[src/rtl/mac_accum_lane_array.sv]
// rtl/mac_accum_lane_array.sv - per-lane saturating accumulator array with start/done handshake
module mac_accum_lane_array #(
  parameter int IN_WIDTH   = 20,
  parameter int DATA_WIDTH = 25,
  parameter int VEC_LENGTH = 4,
  parameter int CNT_WIDTH  = 8
) (
  input  logic                         clk,
  input  logic                         rst_n,
  input  logic                         start,
  input  logic [CNT_WIDTH-1:0]         num_terms,
  input  logic                         in_valid,
  output logic                         in_ready,
  input  logic signed [IN_WIDTH-1:0]   psum  [VEC_LENGTH],
  output logic signed [DATA_WIDTH-1:0] accum [VEC_LENGTH],
  output logic                         out_valid,
  input  logic                         out_ready,
  output logic                         busy,
  output logic [VEC_LENGTH-1:0]        ovf
);

  typedef enum logic [1:0] {
    IDLE  = 2'd0,
    ACCUM = 2'd1,
    DONE  = 2'd2
  } state_t;

  localparam logic signed [DATA_WIDTH-1:0] ACC_MAX = {1'b0, {(DATA_WIDTH-1){1'b1}}};
  localparam logic signed [DATA_WIDTH-1:0] ACC_MIN = {1'b1, {(DATA_WIDTH-1){1'b0}}};

  state_t                       state_q, state_d;
  logic [CNT_WIDTH-1:0]         cnt_q, cnt_d;
  logic signed [DATA_WIDTH-1:0] accum_q [VEC_LENGTH];
  logic signed [DATA_WIDTH-1:0] accum_d [VEC_LENGTH];
  logic [VEC_LENGTH-1:0]        ovf_q, ovf_d;
  logic                         in_ready_q, out_valid_q, busy_q;

  logic                         beat;
  logic signed [DATA_WIDTH:0]   lane_sum [VEC_LENGTH];
  logic signed [DATA_WIDTH-1:0] lane_res [VEC_LENGTH];
  logic [VEC_LENGTH-1:0]        lane_sat;

  // in_ready_q is high only in ACCUM, so this is the accepted-beat strobe
  assign beat = in_valid && in_ready_q;

  // Per-lane add at one extra bit, then clamp when the top two bits disagree
  always_comb begin
    for (int i = 0; i < VEC_LENGTH; i++) begin
      lane_sum[i] = {accum_q[i][DATA_WIDTH-1], accum_q[i]}
                  + {{(DATA_WIDTH+1-IN_WIDTH){psum[i][IN_WIDTH-1]}}, psum[i]};
      lane_sat[i] = lane_sum[i][DATA_WIDTH] ^ lane_sum[i][DATA_WIDTH-1];
      if (!lane_sat[i]) begin
        lane_res[i] = lane_sum[i][DATA_WIDTH-1:0];
      end else if (lane_sum[i][DATA_WIDTH]) begin
        lane_res[i] = ACC_MIN;
      end else begin
        lane_res[i] = ACC_MAX;
      end
    end
  end

  // Next-state, counter, accumulator and sticky overflow computation
  always_comb begin
    state_d = state_q;
    cnt_d   = cnt_q;
    ovf_d   = ovf_q;
    for (int i = 0; i < VEC_LENGTH; i++) begin
      accum_d[i] = accum_q[i];
    end
    case (state_q)
      IDLE: begin
        if (start) begin
          for (int i = 0; i < VEC_LENGTH; i++) begin
            accum_d[i] = '0;
          end
          ovf_d = '0;
          if (num_terms != '0) begin
            cnt_d   = num_terms;
            state_d = ACCUM;
          end else begin
            cnt_d   = '0;
            state_d = DONE;
          end
        end
      end
      ACCUM: begin
        if (beat) begin
          for (int i = 0; i < VEC_LENGTH; i++) begin
            accum_d[i] = lane_res[i];
          end
          ovf_d = ovf_q | lane_sat;
          cnt_d = cnt_q - CNT_WIDTH'(1);
          if (cnt_q == CNT_WIDTH'(1)) begin
            state_d = DONE;
          end
        end
      end
      DONE: begin
        // a concurrent start is deliberately dropped here
        if (out_ready) begin
          state_d = IDLE;
        end
      end
      default: state_d = IDLE;
    endcase
  end

  // State, datapath and registered handshake outputs
  always_ff @(posedge clk or negedge rst_n) begin
    if (!rst_n) begin
      state_q     <= IDLE;
      cnt_q       <= '0;
      ovf_q       <= '0;
      in_ready_q  <= 1'b0;
      out_valid_q <= 1'b0;
      busy_q      <= 1'b0;
      for (int i = 0; i < VEC_LENGTH; i++) begin
        accum_q[i] <= '0;
      end
    end else begin
      state_q     <= state_d;
      cnt_q       <= cnt_d;
      ovf_q       <= ovf_d;
      in_ready_q  <= (state_d == ACCUM);
      out_valid_q <= (state_d == DONE);
      busy_q      <= (state_d != IDLE);
      for (int i = 0; i < VEC_LENGTH; i++) begin
        accum_q[i] <= accum_d[i];
      end
    end
  end

  assign in_ready  = in_ready_q;
  assign out_valid = out_valid_q;
  assign busy      = busy_q;
  assign ovf       = ovf_q;
  assign accum     = accum_q;

endmodule

[config.mk]
export PLATFORM = asap7
export DESIGN_NAME = mac_accum_lane_array
export DESIGN_NICKNAME = d
export VERILOG_FILES = /design/src/rtl/mac_accum_lane_array.sv
export SDC_FILE = /design/constraint.sdc
export NUM_CORES = 1
export LEC_CHECK = 0
export BUFFER_PORTS_ARGS = -buffer_cell BUFx3_ASAP7_75t_R
export CORE_MARGIN = 1
export CORE_UTILIZATION = 45
export CORNER = TC
export DETAILED_ROUTE_END_ITERATION = 10
export PLACE_DENSITY = 0.67
export SLEW_MARGIN = 20
export SYNTH_ARGS = -nofsm -noshare
export SYNTH_HDL_FRONTEND = slang
export SYNTH_SLANG_ARGS = --single-unit
[constraint.sdc]
# times in ps, capacitances in fF
create_clock -name clk -period 960 [get_ports clk]
set_clock_uncertainty 20 [all_clocks]
set_input_delay 48 -clock clk [delete_from_list [all_inputs] [get_ports clk]]
set_output_delay 48 -clock clk [all_outputs]
set_load 5 [all_outputs]
[asap7_excerpts/config.mk]
# Excerpt of asap7/config.mk
# A value set with ?= is a default, which the design's own settings replace.
export DONT_USE_CELLS          = *x1p*_ASAP7* *xp*_ASAP7*
export DONT_USE_CELLS          += SDF* ICG*
export IO_PLACER_H             ?= M4
export IO_PLACER_V             ?= M5
export MIN_ROUTING_LAYER       ?= M2
export MIN_CLK_ROUTING_LAYER   ?= M4
export MAX_ROUTING_LAYER       ?= M7
[asap7_excerpts/tech.lef]
# Excerpt of asap7/lef/asap7_tech_1x_201209.lef
LAYER M1
  TYPE ROUTING ;
  DIRECTION VERTICAL ;
  PITCH 0.036 ;
  WIDTH 0.018 ;
END M1
LAYER M2
  TYPE ROUTING ;
  DIRECTION HORIZONTAL ;
  WIDTH 0.018 ;
  PITCH 0.045 0.036 ;
END M2
LAYER M3
  TYPE ROUTING ;
  DIRECTION VERTICAL ;
  PITCH 0.036 ;
  WIDTH 0.018 ;
END M3
LAYER M4
  TYPE ROUTING ;
  DIRECTION HORIZONTAL ;
  PITCH 0.048 ;
  WIDTH 0.024 ;
END M4
LAYER M5
  TYPE ROUTING ;
  DIRECTION VERTICAL ;
  PITCH 0.048 ;
  WIDTH 0.024 ;
END M5
LAYER M6
  TYPE ROUTING ;
  DIRECTION HORIZONTAL ;
  PITCH 0.064 ;
  WIDTH 0.032 ;
END M6
LAYER M7
  TYPE ROUTING ;
  DIRECTION VERTICAL ;
  PITCH 0.064 ;
  WIDTH 0.032 ;
  TYPE ROUTING ;
  DIRECTION VERTICAL ;
END M7
# Excerpt of asap7/lef/asap7sc7p5t_28_R_1x_220121a.lef
SITE asap7sc7p5t
  CLASS CORE ;
  SIZE 0.054 BY 0.270 ;
END asap7sc7p5t
[asap7_excerpts/setRC.tcl]
# Excerpt of asap7/setRC.tcl
# kohm/um and fF/um, for estimates until the routed wires are extracted.
set_layer_rc -layer M2 -resistance 4.62311E-02 -capacitance 1.84542E-01
set_layer_rc -layer M3 -resistance 3.63251E-02 -capacitance 1.53955E-01
set_layer_rc -layer M4 -resistance 2.03083E-02 -capacitance 1.89434E-01
set_layer_rc -layer M5 -resistance 1.93005E-02 -capacitance 1.71593E-01
set_layer_rc -layer M6 -resistance 1.18619E-02 -capacitance 1.76146E-01
set_layer_rc -layer M7 -resistance 1.25311E-02 -capacitance 1.47030E-01
set_wire_rc -signal -resistance 3.23151E-02 -capacitance 1.73323E-01
set_wire_rc -clock -resistance 5.13971E-02 -capacitance 1.44549E-01
[asap7_excerpts/cells.lib]
/* Parts of the Liberty data used for synthesis and timing (excerpt, values as in the source).
   Cells: for some kinds of gate, the type with the most instances after synthesis. It also covers
   part of the worst setup path after layout. Delay tables are given for some arcs of that path, cut
   to the rows and columns near its slews and loads. Where several tables fit an arc's edges, the
   slowest sets its delay; tables that set no delay on this path are left out. Units and nominal
   conditions, the same in each file, are given once. Everything else is left out. */
/* asap7/lib/NLDM/asap7sc7p5t_AO_RVT_TT_nldm_211120.lib.gz */
library (asap7sc7p5t_AO_RVT_TT_nldm_211120) {
  delay_model : table_lookup;
  capacitive_load_unit (1,ff);
  leakage_power_unit : "1pW";
  time_unit : "1ps";
  voltage_unit : "1V";
  nom_temperature : 25;
  nom_voltage : 0.7;
  operating_conditions (PVT_0P7V_25C) {
    process : 1;
    temperature : 25;
    voltage : 0.7;
  }
  cell (AO21x1_ASAP7_75t_R) {
    area : 0.08748;
    leakage_power () {
      value : 121.333;
    }
    pin (Y) {
      direction : output;
      function : "(A1 * A2) + (B)";
    }
    pin (A1) {
      direction : input;
      capacitance : 0.556025;
    }
    pin (A2) {
      direction : input;
      capacitance : 0.57002;
    }
    pin (B) {
      direction : input;
      capacitance : 0.570737;
    }
  }
}
/* asap7/lib/NLDM/asap7sc7p5t_INVBUF_RVT_TT_nldm_220122.lib.gz */
library (asap7sc7p5t_INVBUF_RVT_TT_nldm_211120) {
  cell (INVx1_ASAP7_75t_R) {
    area : 0.04374;
    leakage_power () {
      value : 51.1588;
    }
    pin (Y) {
      direction : output;
      function : "!A";
    }
    pin (A) {
      direction : input;
      capacitance : 0.619928;
    }
  }
}
/* asap7/lib/NLDM/asap7sc7p5t_OA_RVT_TT_nldm_211120.lib.gz */
library (asap7sc7p5t_OA_RVT_TT_nldm_211120) {
  lu_table_template (delay_template_7x7_x1) {
    variable_1 : input_net_transition;
    variable_2 : total_output_net_capacitance;
  }
  cell (OA211x2_ASAP7_75t_R) {
    area : 0.11664;
    pin (Y) {
      direction : output;
      function : "(A1 * B * C) + (A2 * B * C)";
      timing () {
        related_pin : "C";
        timing_sense : positive_unate;
        timing_type : combinational;
        when : "(A1 * A2 * B)";
        cell_fall (delay_template_7x7_x1) {
          index_1 ("80, 160");
          index_2 ("1.44, 2.88, 5.76");
          values ( \
            "64.0913, 68.2256, 74.6866", \
            "86.499, 91.0953, 98.195" \
          );
        }
      }
    }
    pin (A1) {
      direction : input;
      capacitance : 0.488092;
    }
    pin (A2) {
      direction : input;
      capacitance : 0.516908;
    }
    pin (B) {
      direction : input;
      capacitance : 0.393812;
    }
    pin (C) {
      direction : input;
      capacitance : 0.404454;
    }
  }
}
/* asap7/lib/NLDM/asap7sc7p5t_SEQ_RVT_TT_nldm_220123.lib */
library (asap7sc7p5t_SEQ_RVT_TT_nldm_220123) {
  cell (DFFASRHQNx1_ASAP7_75t_R) {
    area : 0.37908;
    leakage_power () {
      value : 288.555;
    }
    pin (QN) {
      direction : output;
      function : "IQN";
    }
    pin (CLK) {
      direction : input;
      capacitance : 0.462899;
    }
    pin (D) {
      direction : input;
      capacitance : 0.561679;
    }
    pin (RESETN) {
      direction : input;
      capacitance : 0.73979;
    }
    pin (SETN) {
      direction : input;
      capacitance : 1.07945;
    }
    ff (IQN,IQNN) {
      clear : "!SETN";
      clocked_on : "CLK";
      next_state : "!D";
      preset : "!RESETN";
    }
  }
}
/* asap7/lib/NLDM/asap7sc7p5t_SIMPLE_RVT_TT_nldm_211120.lib.gz */
library (asap7sc7p5t_SIMPLE_RVT_TT_nldm_211120) {
  lu_table_template (delay_template_7x7_x1) {
    variable_1 : input_net_transition;
    variable_2 : total_output_net_capacitance;
  }
  cell (AND2x2_ASAP7_75t_R) {
    area : 0.08748;
    pin (Y) {
      direction : output;
      function : "(A * B)";
      timing () {
        related_pin : "A";
        timing_sense : positive_unate;
        timing_type : combinational;
        cell_fall (delay_template_7x7_x1) {
          index_1 ("10, 20");
          index_2 ("1.44, 2.88");
          values ( \
            "21.725, 24.9537", \
            "25.4196, 28.5315" \
          );
        }
      }
    }
    pin (A) {
      direction : input;
      capacitance : 0.483326;
    }
    pin (B) {
      direction : input;
      capacitance : 0.526322;
    }
  }
  cell (FAx1_ASAP7_75t_R) {
    area : 0.20412;
    pin (CON) {
      direction : output;
      function : "(!A * !B) + (!A * !CI) + (!B * !CI)";
      timing () {
        related_pin : "CI";
        timing_sense : negative_unate;
        timing_type : combinational;
        when : "(!A * B)";
        cell_rise (delay_template_7x7_x1) {
          index_1 ("5, 10, 20");
          index_2 ("0.72, 1.44, 2.88, 5.76");
          values ( \
            "18.5292, 24.3588, 35.7799, 58.4032", \
            "20.0723, 25.8776, 37.3081, 60.1437", \
            "23.0903, 28.9828, 40.3977, 63.193" \
          );
        }
      }
    }
    pin (SN) {
      direction : output;
      function : "(A * B * !CI) + (A * !B * CI) + (!A * B * CI) + (!A * !B * !CI)";
    }
    pin (A) {
      direction : input;
      capacitance : 1.82696;
    }
    pin (B) {
      direction : input;
      capacitance : 1.99671;
    }
    pin (CI) {
      direction : input;
      capacitance : 1.49446;
    }
  }
  cell (OR5x1_ASAP7_75t_R) {
    area : 0.11664;
    pin (Y) {
      direction : output;
      function : "(A) + (B) + (C) + (D) + (E)";
      timing () {
        related_pin : "C";
        timing_sense : positive_unate;
        timing_type : combinational;
        cell_fall (delay_template_7x7_x1) {
          index_1 ("5, 10, 20");
          index_2 ("0.72, 1.44, 2.88");
          values ( \
            "43.0348, 47.5751, 54.8242", \
            "44.1317, 48.6544, 55.9246", \
            "46.1618, 50.6988, 57.9767" \
          );
        }
      }
    }
    pin (A) {
      direction : input;
      capacitance : 0.516661;
    }
    pin (B) {
      direction : input;
      capacitance : 0.469667;
    }
    pin (C) {
      direction : input;
      capacitance : 0.468006;
    }
    pin (D) {
      direction : input;
      capacitance : 0.468636;
    }
    pin (E) {
      direction : input;
      capacitance : 0.505944;
    }
  }
}
Use of the excerpt's cells after synthesis
Cells by type: INVx1 (count 131, area 5.730 um2); AO21x1 (count 128, area 11.197 um2); DFFASRHQNx1 (count 115, area 43.594 um2); AND2x2 (count 99, area 8.661 um2); OA211x2 (count 72, area 8.398 um2); OR5x1 (count 9, area 1.050 um2); FAx1 (count 8, area 1.633 um2); types not in the excerpt (40) (count 900, area 102.235 um2); all cells (count 1462, area 182.498 um2).

Cell delays on the worst setup path of the routed design
With extracted wires. A load is pins plus wire; the timer also models wire resistance, so a delay can differ from the table's value at that load.

Path type: register to register. Launch clock arrival: 85.1 ps.

Arcs: DFFASRHQNx1 (pins CLK to QN, transitions rise to rise, wire delay to the input 0.0 ps, slew at the input 14.2 ps, fanout 2, output load 1.96 fF, arc delay 62.7 ps, arrival at the output 147.8 ps); INVx2 (pins A to Y, transitions rise to fall, wire delay to the input 0.1 ps, slew at the input 31.4 ps, fanout 3, output load 1.95 fF, arc delay 12.7 ps, arrival at the output 160.6 ps); AND2x2 (pins A to Y, transitions fall to fall, wire delay to the input 0.2 ps, slew at the input 14.2 ps, fanout 2, output load 2.63 fF, arc delay 25.8 ps, arrival at the output 186.6 ps); FAx1 (pins CI to CON, transitions fall to rise, wire delay to the input 0.2 ps, slew at the input 14.1 ps, fanout 2, output load 1.64 fF, arc delay 28.7 ps, arrival at the output 215.5 ps); INVx1 (pins A to Y, transitions rise to fall, wire delay to the input 0.1 ps, slew at the input 49.3 ps, fanout 1, output load 1.02 fF, arc delay 16.3 ps, arrival at the output 231.9 ps); MAJx2 (pins C to Y, transitions fall to fall, wire delay to the input 0.1 ps, slew at the input 18.0 ps, fanout 2, output load 1.55 fF, arc delay 31.3 ps, arrival at the output 263.2 ps); AO221x1 (pins B2 to Y, transitions fall to fall, wire delay to the input 0.1 ps, slew at the input 12.6 ps, fanout 2, output load 1.67 fF, arc delay 34.0 ps, arrival at the output 297.3 ps); OA211x2 (pins B to Y, transitions fall to fall, wire delay to the input 0.1 ps, slew at the input 18.9 ps, fanout 3, output load 1.90 fF, arc delay 41.0 ps, arrival at the output 338.4 ps); OR5x1 (pins C to Y, transitions fall to fall, wire delay to the input 0.2 ps, slew at the input 17.2 ps, fanout 2, output load 1.80 fF, arc delay 51.9 ps, arrival at the output 390.4 ps); AND2x2 (pins B to Y, transitions fall to fall, wire delay to the input 0.1 ps, slew at the input 24.5 ps, fanout 2, output load 2.23 fF, arc delay 27.5 ps, arrival at the output 418.1 ps); AO32x1 (pins A1 to Y, transitions fall to fall, wire delay to the input 0.1 ps, slew at the input 12.8 ps, fanout 1, output load 1.85 fF, arc delay 33.5 ps, arrival at the output 451.7 ps); FAx1 (pins CI to CON, transitions fall to rise, wire delay to the input 0.2 ps, slew at the input 19.8 ps, fanout 6, output load 5.50 fF, arc delay 60.9 ps, arrival at the output 512.9 ps); FAx1 (pins CON to SN, transitions rise to fall, wire delay to the input 0.0 ps, slew at the input 123.0 ps, fanout 5, output load 4.83 fF, arc delay 61.3 ps, arrival at the output 574.2 ps); OR3x1 (pins B to Y, transitions fall to fall, wire delay to the input 0.5 ps, slew at the input 145.3 ps, fanout 14, output load 19.19 fF, arc delay 113.1 ps, arrival at the output 687.8 ps); OA211x2 (pins C to Y, transitions fall to fall, wire delay to the input 2.0 ps, slew at the input 147.3 ps, fanout 1, output load 1.97 fF, arc delay 84.6 ps, arrival at the output 774.4 ps); NOR2x2 (pins A to Y, transitions fall to rise, wire delay to the input 0.1 ps, slew at the input 21.4 ps, fanout 1, output load 0.68 fF, arc delay 11.8 ps, arrival at the output 786.4 ps).

Arrival time: 786.4 ps. Data required time: 1004.8 ps. Slack: 218.4 ps.

==> metrics.cfg <==
[outcome]
status = finished clean

[setup_path]
cp.arrival_ps = 786
slowest_delay_ps = 122
worst_setup_path_start_kind = flop
worstSetupStartpoint = accum[25]$_DFFE_PN0P_
timing.rr.start = accum[25]$_DFFE_PN0P_
crit_required_ps = 1005
crit_path_end = accum[47]$_DFFE_PN0P_
path_class = flop to flop
crit_chain = INVx2 -> AND2x2 -> FAx1 -> INVx1 -> MAJx2 -> AO221x1 -> OA211x2 -> OR5x1 -> AND2x2 -> AO32x1 -> FAx1 -> OR3x1 -> OA211x2 -> NOR2x2
endpoint_kind = flop
ff2ff_path_depth = 14
cpMaxStageDelayCell = FAx1
worstPathMaxFanout = 14
rr_endpoint = accum[47]$_DFFE_PN0P_
reg2reg_slack_ps = 218

[sta]
tns_ps = 0
whs_ps = 5.51
final-setup-viol-count = 0
period_minus_slack_ps = 742
rsz0062_at_grt = no
fmax_mhz = 1350
final-hold-violation-count = 0
tightest_slew_ps = 210
post-route-period-util_pct = 77.3
maxSlewHeadroom_pct = 34.5
drv_slew = 0

[power]
p_leak_nw = 158
ir_drop_v = 0.00194
p_per_area_mw_per_mm2 = 7800

[global_routing]
use_m3_pct = 22.5
grt.busiest_layer = M2
grt_overflow_total = 0
grt_usage_pct = 10.9
grt_pass1_vias = 13900
grt_pass1_wl_mm = 6.97
m2_usage_pct = 25.6
grt_max_degree = 85
m4_usage_pct = 2.67

[route]
dr.pass1.iters = 4
routed_via_density = 7.63
drt_iter0_drc = 285
vias = 15000
wl_per_cell_um = 2.27
routed_wl_mm = 4.46
drc = 0
drtAntennaViolNets = 0

[die]
die_width_um = 22.1
pin_count = 200
core_area_um2 = 401
dieArea_um2 = 490
rows = 74
start_util_pct = 45.5
die_h_um = 22.1

[cts]
tritoncts = built
numCtsBuffers = 17
post_cts_resize_count = 0
postCtsSetupBuffers = 0
cts.sinks = 115
cts-root-buf = BUFx4
clk_path_buf_depth = 2
insertion_delay_ps = 86
clkTransAtPathRegs_ps = 14
cts_max_level = 4

[logic_synthesis]
yosys.area.top_type_share_pct = 23.9
synthCells = 1462
ys_top_cells_by_area = DFFASRHQNx1, XNOR2x2, AO21x1, AND2x2, OA211x2
synthXorXnorAreaFrac_pct = 12.6
synth_ff_type = DFFASRHQNx1
yosys.area.top_type = DFFASRHQNx1
synth_area_um2 = 182
yosys.area_share.adder_pct = 4.21
ys_seq_area_share_pct = 23.9
synth_compound_area_share_pct = 30.5
synthDistinctLibCells = 47
synth_comb_area_leader = compound AO/OA/AOI/OAI gates
ys_async_sr_fraction_pct = 100
synth-seq-cells = 115
synthSimpleGateAreaFrac_pct = 21.4
syn_avg_cell_area_um2 = 0.125
yosysWarnings = 1

[cells_and_area]
drive_above_1_share_pct = 43.8
final_nets = 1909
n_antenna_cell = 0
area_growth_pct = 18.1

[placed_design]
gp_congestion = 0.556
hpwlAfterDp_mm = 3.30
io_buffers = 199

[min_path]
worstHoldPathType = primary input to flop

[run]
max-cap-violations = 0

[worst max-delay path, delay by kind of cell (launching register included)]
| family | cells | cell delay [ps] |
|---|---|---|
| DFF | 1 | 63 |
| adders and majority gates | 3 | 182 |
| and+or+nand+nor | 5 | 230 |
| AOI/OAI and AO/OA | 4 | 193 |
| buffers and inverters | 2 | 29 |
[cell usage after synthesis (all sizes together), types with 9 or more instances]
master and number:
INV 178, AO21 128, DFFASRHQN 115, XNOR2 110, AND2 100, NAND2 76
OA211 72, OAI21 70, AND3 66, BUF 64, OR3 52, NOR2 51
AOI21 50, OA21 50, MAJ 46, XOR2 32, AO221 29, AO32 28
OR2 27, AO22 19, AND4 18, OR4 15, OR5 9
[per-layer routing]
| layer | share of wire (%) | wire length (um) | vias to the layer above |
|---|---|---|---|
| M5 | 2.8 | 124 | 0 |
| M2 | 39 | 1760 | 8401 |
| M1 | - | - | 5694 |
| M6 | 0 | 0 | 0 |
| M3 | 49 | 2200 | 802 |
| M7 | 0 | 0 | - |
| M4 | 8.4 | 376 | 133 |
[per-stage QoR]
stage / cell area, um^2 / setup WS, ps / power [mW] / util (%) / cells
5_1_grt: 216 / 194 / 1.74 / 53.7 / 1969
2_1_floorplan: 187 / 259 / 1.31 / - / 1576
4_1_cts: 215 / 218 / 1.68 / 53.6 / 1967
6_report: 216 / 218 / 1.68 / 53.7 / 1969
3_5_place_dp: 205 / 223 / 1.50 / 51.0 / 1863
3_3_place_gp: 205 / 232 / 1.49 / 51.0 / 1863
[cell usage in the layout, fill, tap and decap left out, drive strengths merged, types with 52 or more instances in the layout]
master | Yosys | final
OR3 | 52 | 52
INV | 178 | 183
DFFASRHQN | 115 | 115
AND3 | 66 | 66
OAI21 | 70 | 70
NAND2 | 76 | 76
BUF | 64 | 304
TIEHI | 1 | 115
AND2 | 100 | 100
XNOR2 | 110 | 110
AO21 | 128 | 128
OA211 | 72 | 72
[worst min path at each step]
stage | from | end | depth (start not counted)
final | psum[32] | accum[37]$_DFFE_PN0P_ | 5
after global placement | cnt_q[7]$_DFFE_PN0P_ | cnt_q[7]$_DFFE_PN0P_ | 1
after detailed placement | cnt_q[7]$_DFFE_PN0P_ | cnt_q[7]$_DFFE_PN0P_ | 1
after CTS | num_terms[0] | cnt_q[0]$_DFFE_PN0P_ | 4
after global routing | psum[76] | accum[91]$_DFFE_PN0P_ | 4
after floorplan | rst_n | accum[0]$_DFFE_PN0P_ | 0
[registers in the layout (all words and copies together) (netlist names)]
signal / count
cnt_q: 8
out_valid: 1
accum: 100
in_ready: 1
busy: 1
ovf: 4
[power by group]
part / switching [mW] / leakage, nW / total, mW / internal, mW
logic: 0.617 / 129 / 1.18 / 0.566
registers: 0.0883 / 20.6 / 0.327 / 0.239
clock network: 0.0636 / 7.81 / 0.172 / 0.108
[final cells by class]
type                            count  area (um^2)
Clock buffer                       27         5.03
Clock inverter                      5        0.408
Fill cell                        2230          186
Inverter                          178         8.57
Multi-Input combinational cell   1104          125
Sequential cell                   115         43.6
Tap cell                          148         4.32
Tie cell                          115         5.03
Timing Repair Buffer              277         23.3
[kinds of logic after synthesis]
group / Yosys count
DFF: 115
AOI/OAI and AO/OA: 482
buffers and inverters: 242
other: 1
adders and majority gates: 54
and+or+nand+nor: 426
xor gates and xnor gates: 142
[repair_timing]
action / 4_1_cts / 5_1_grt
hold buffers: 72 / 1
hold endpoints to repair: 82 / 1
setup endpoints to repair: 0 / 0
No activity file was read; power rests on OpenSTA's default activity.
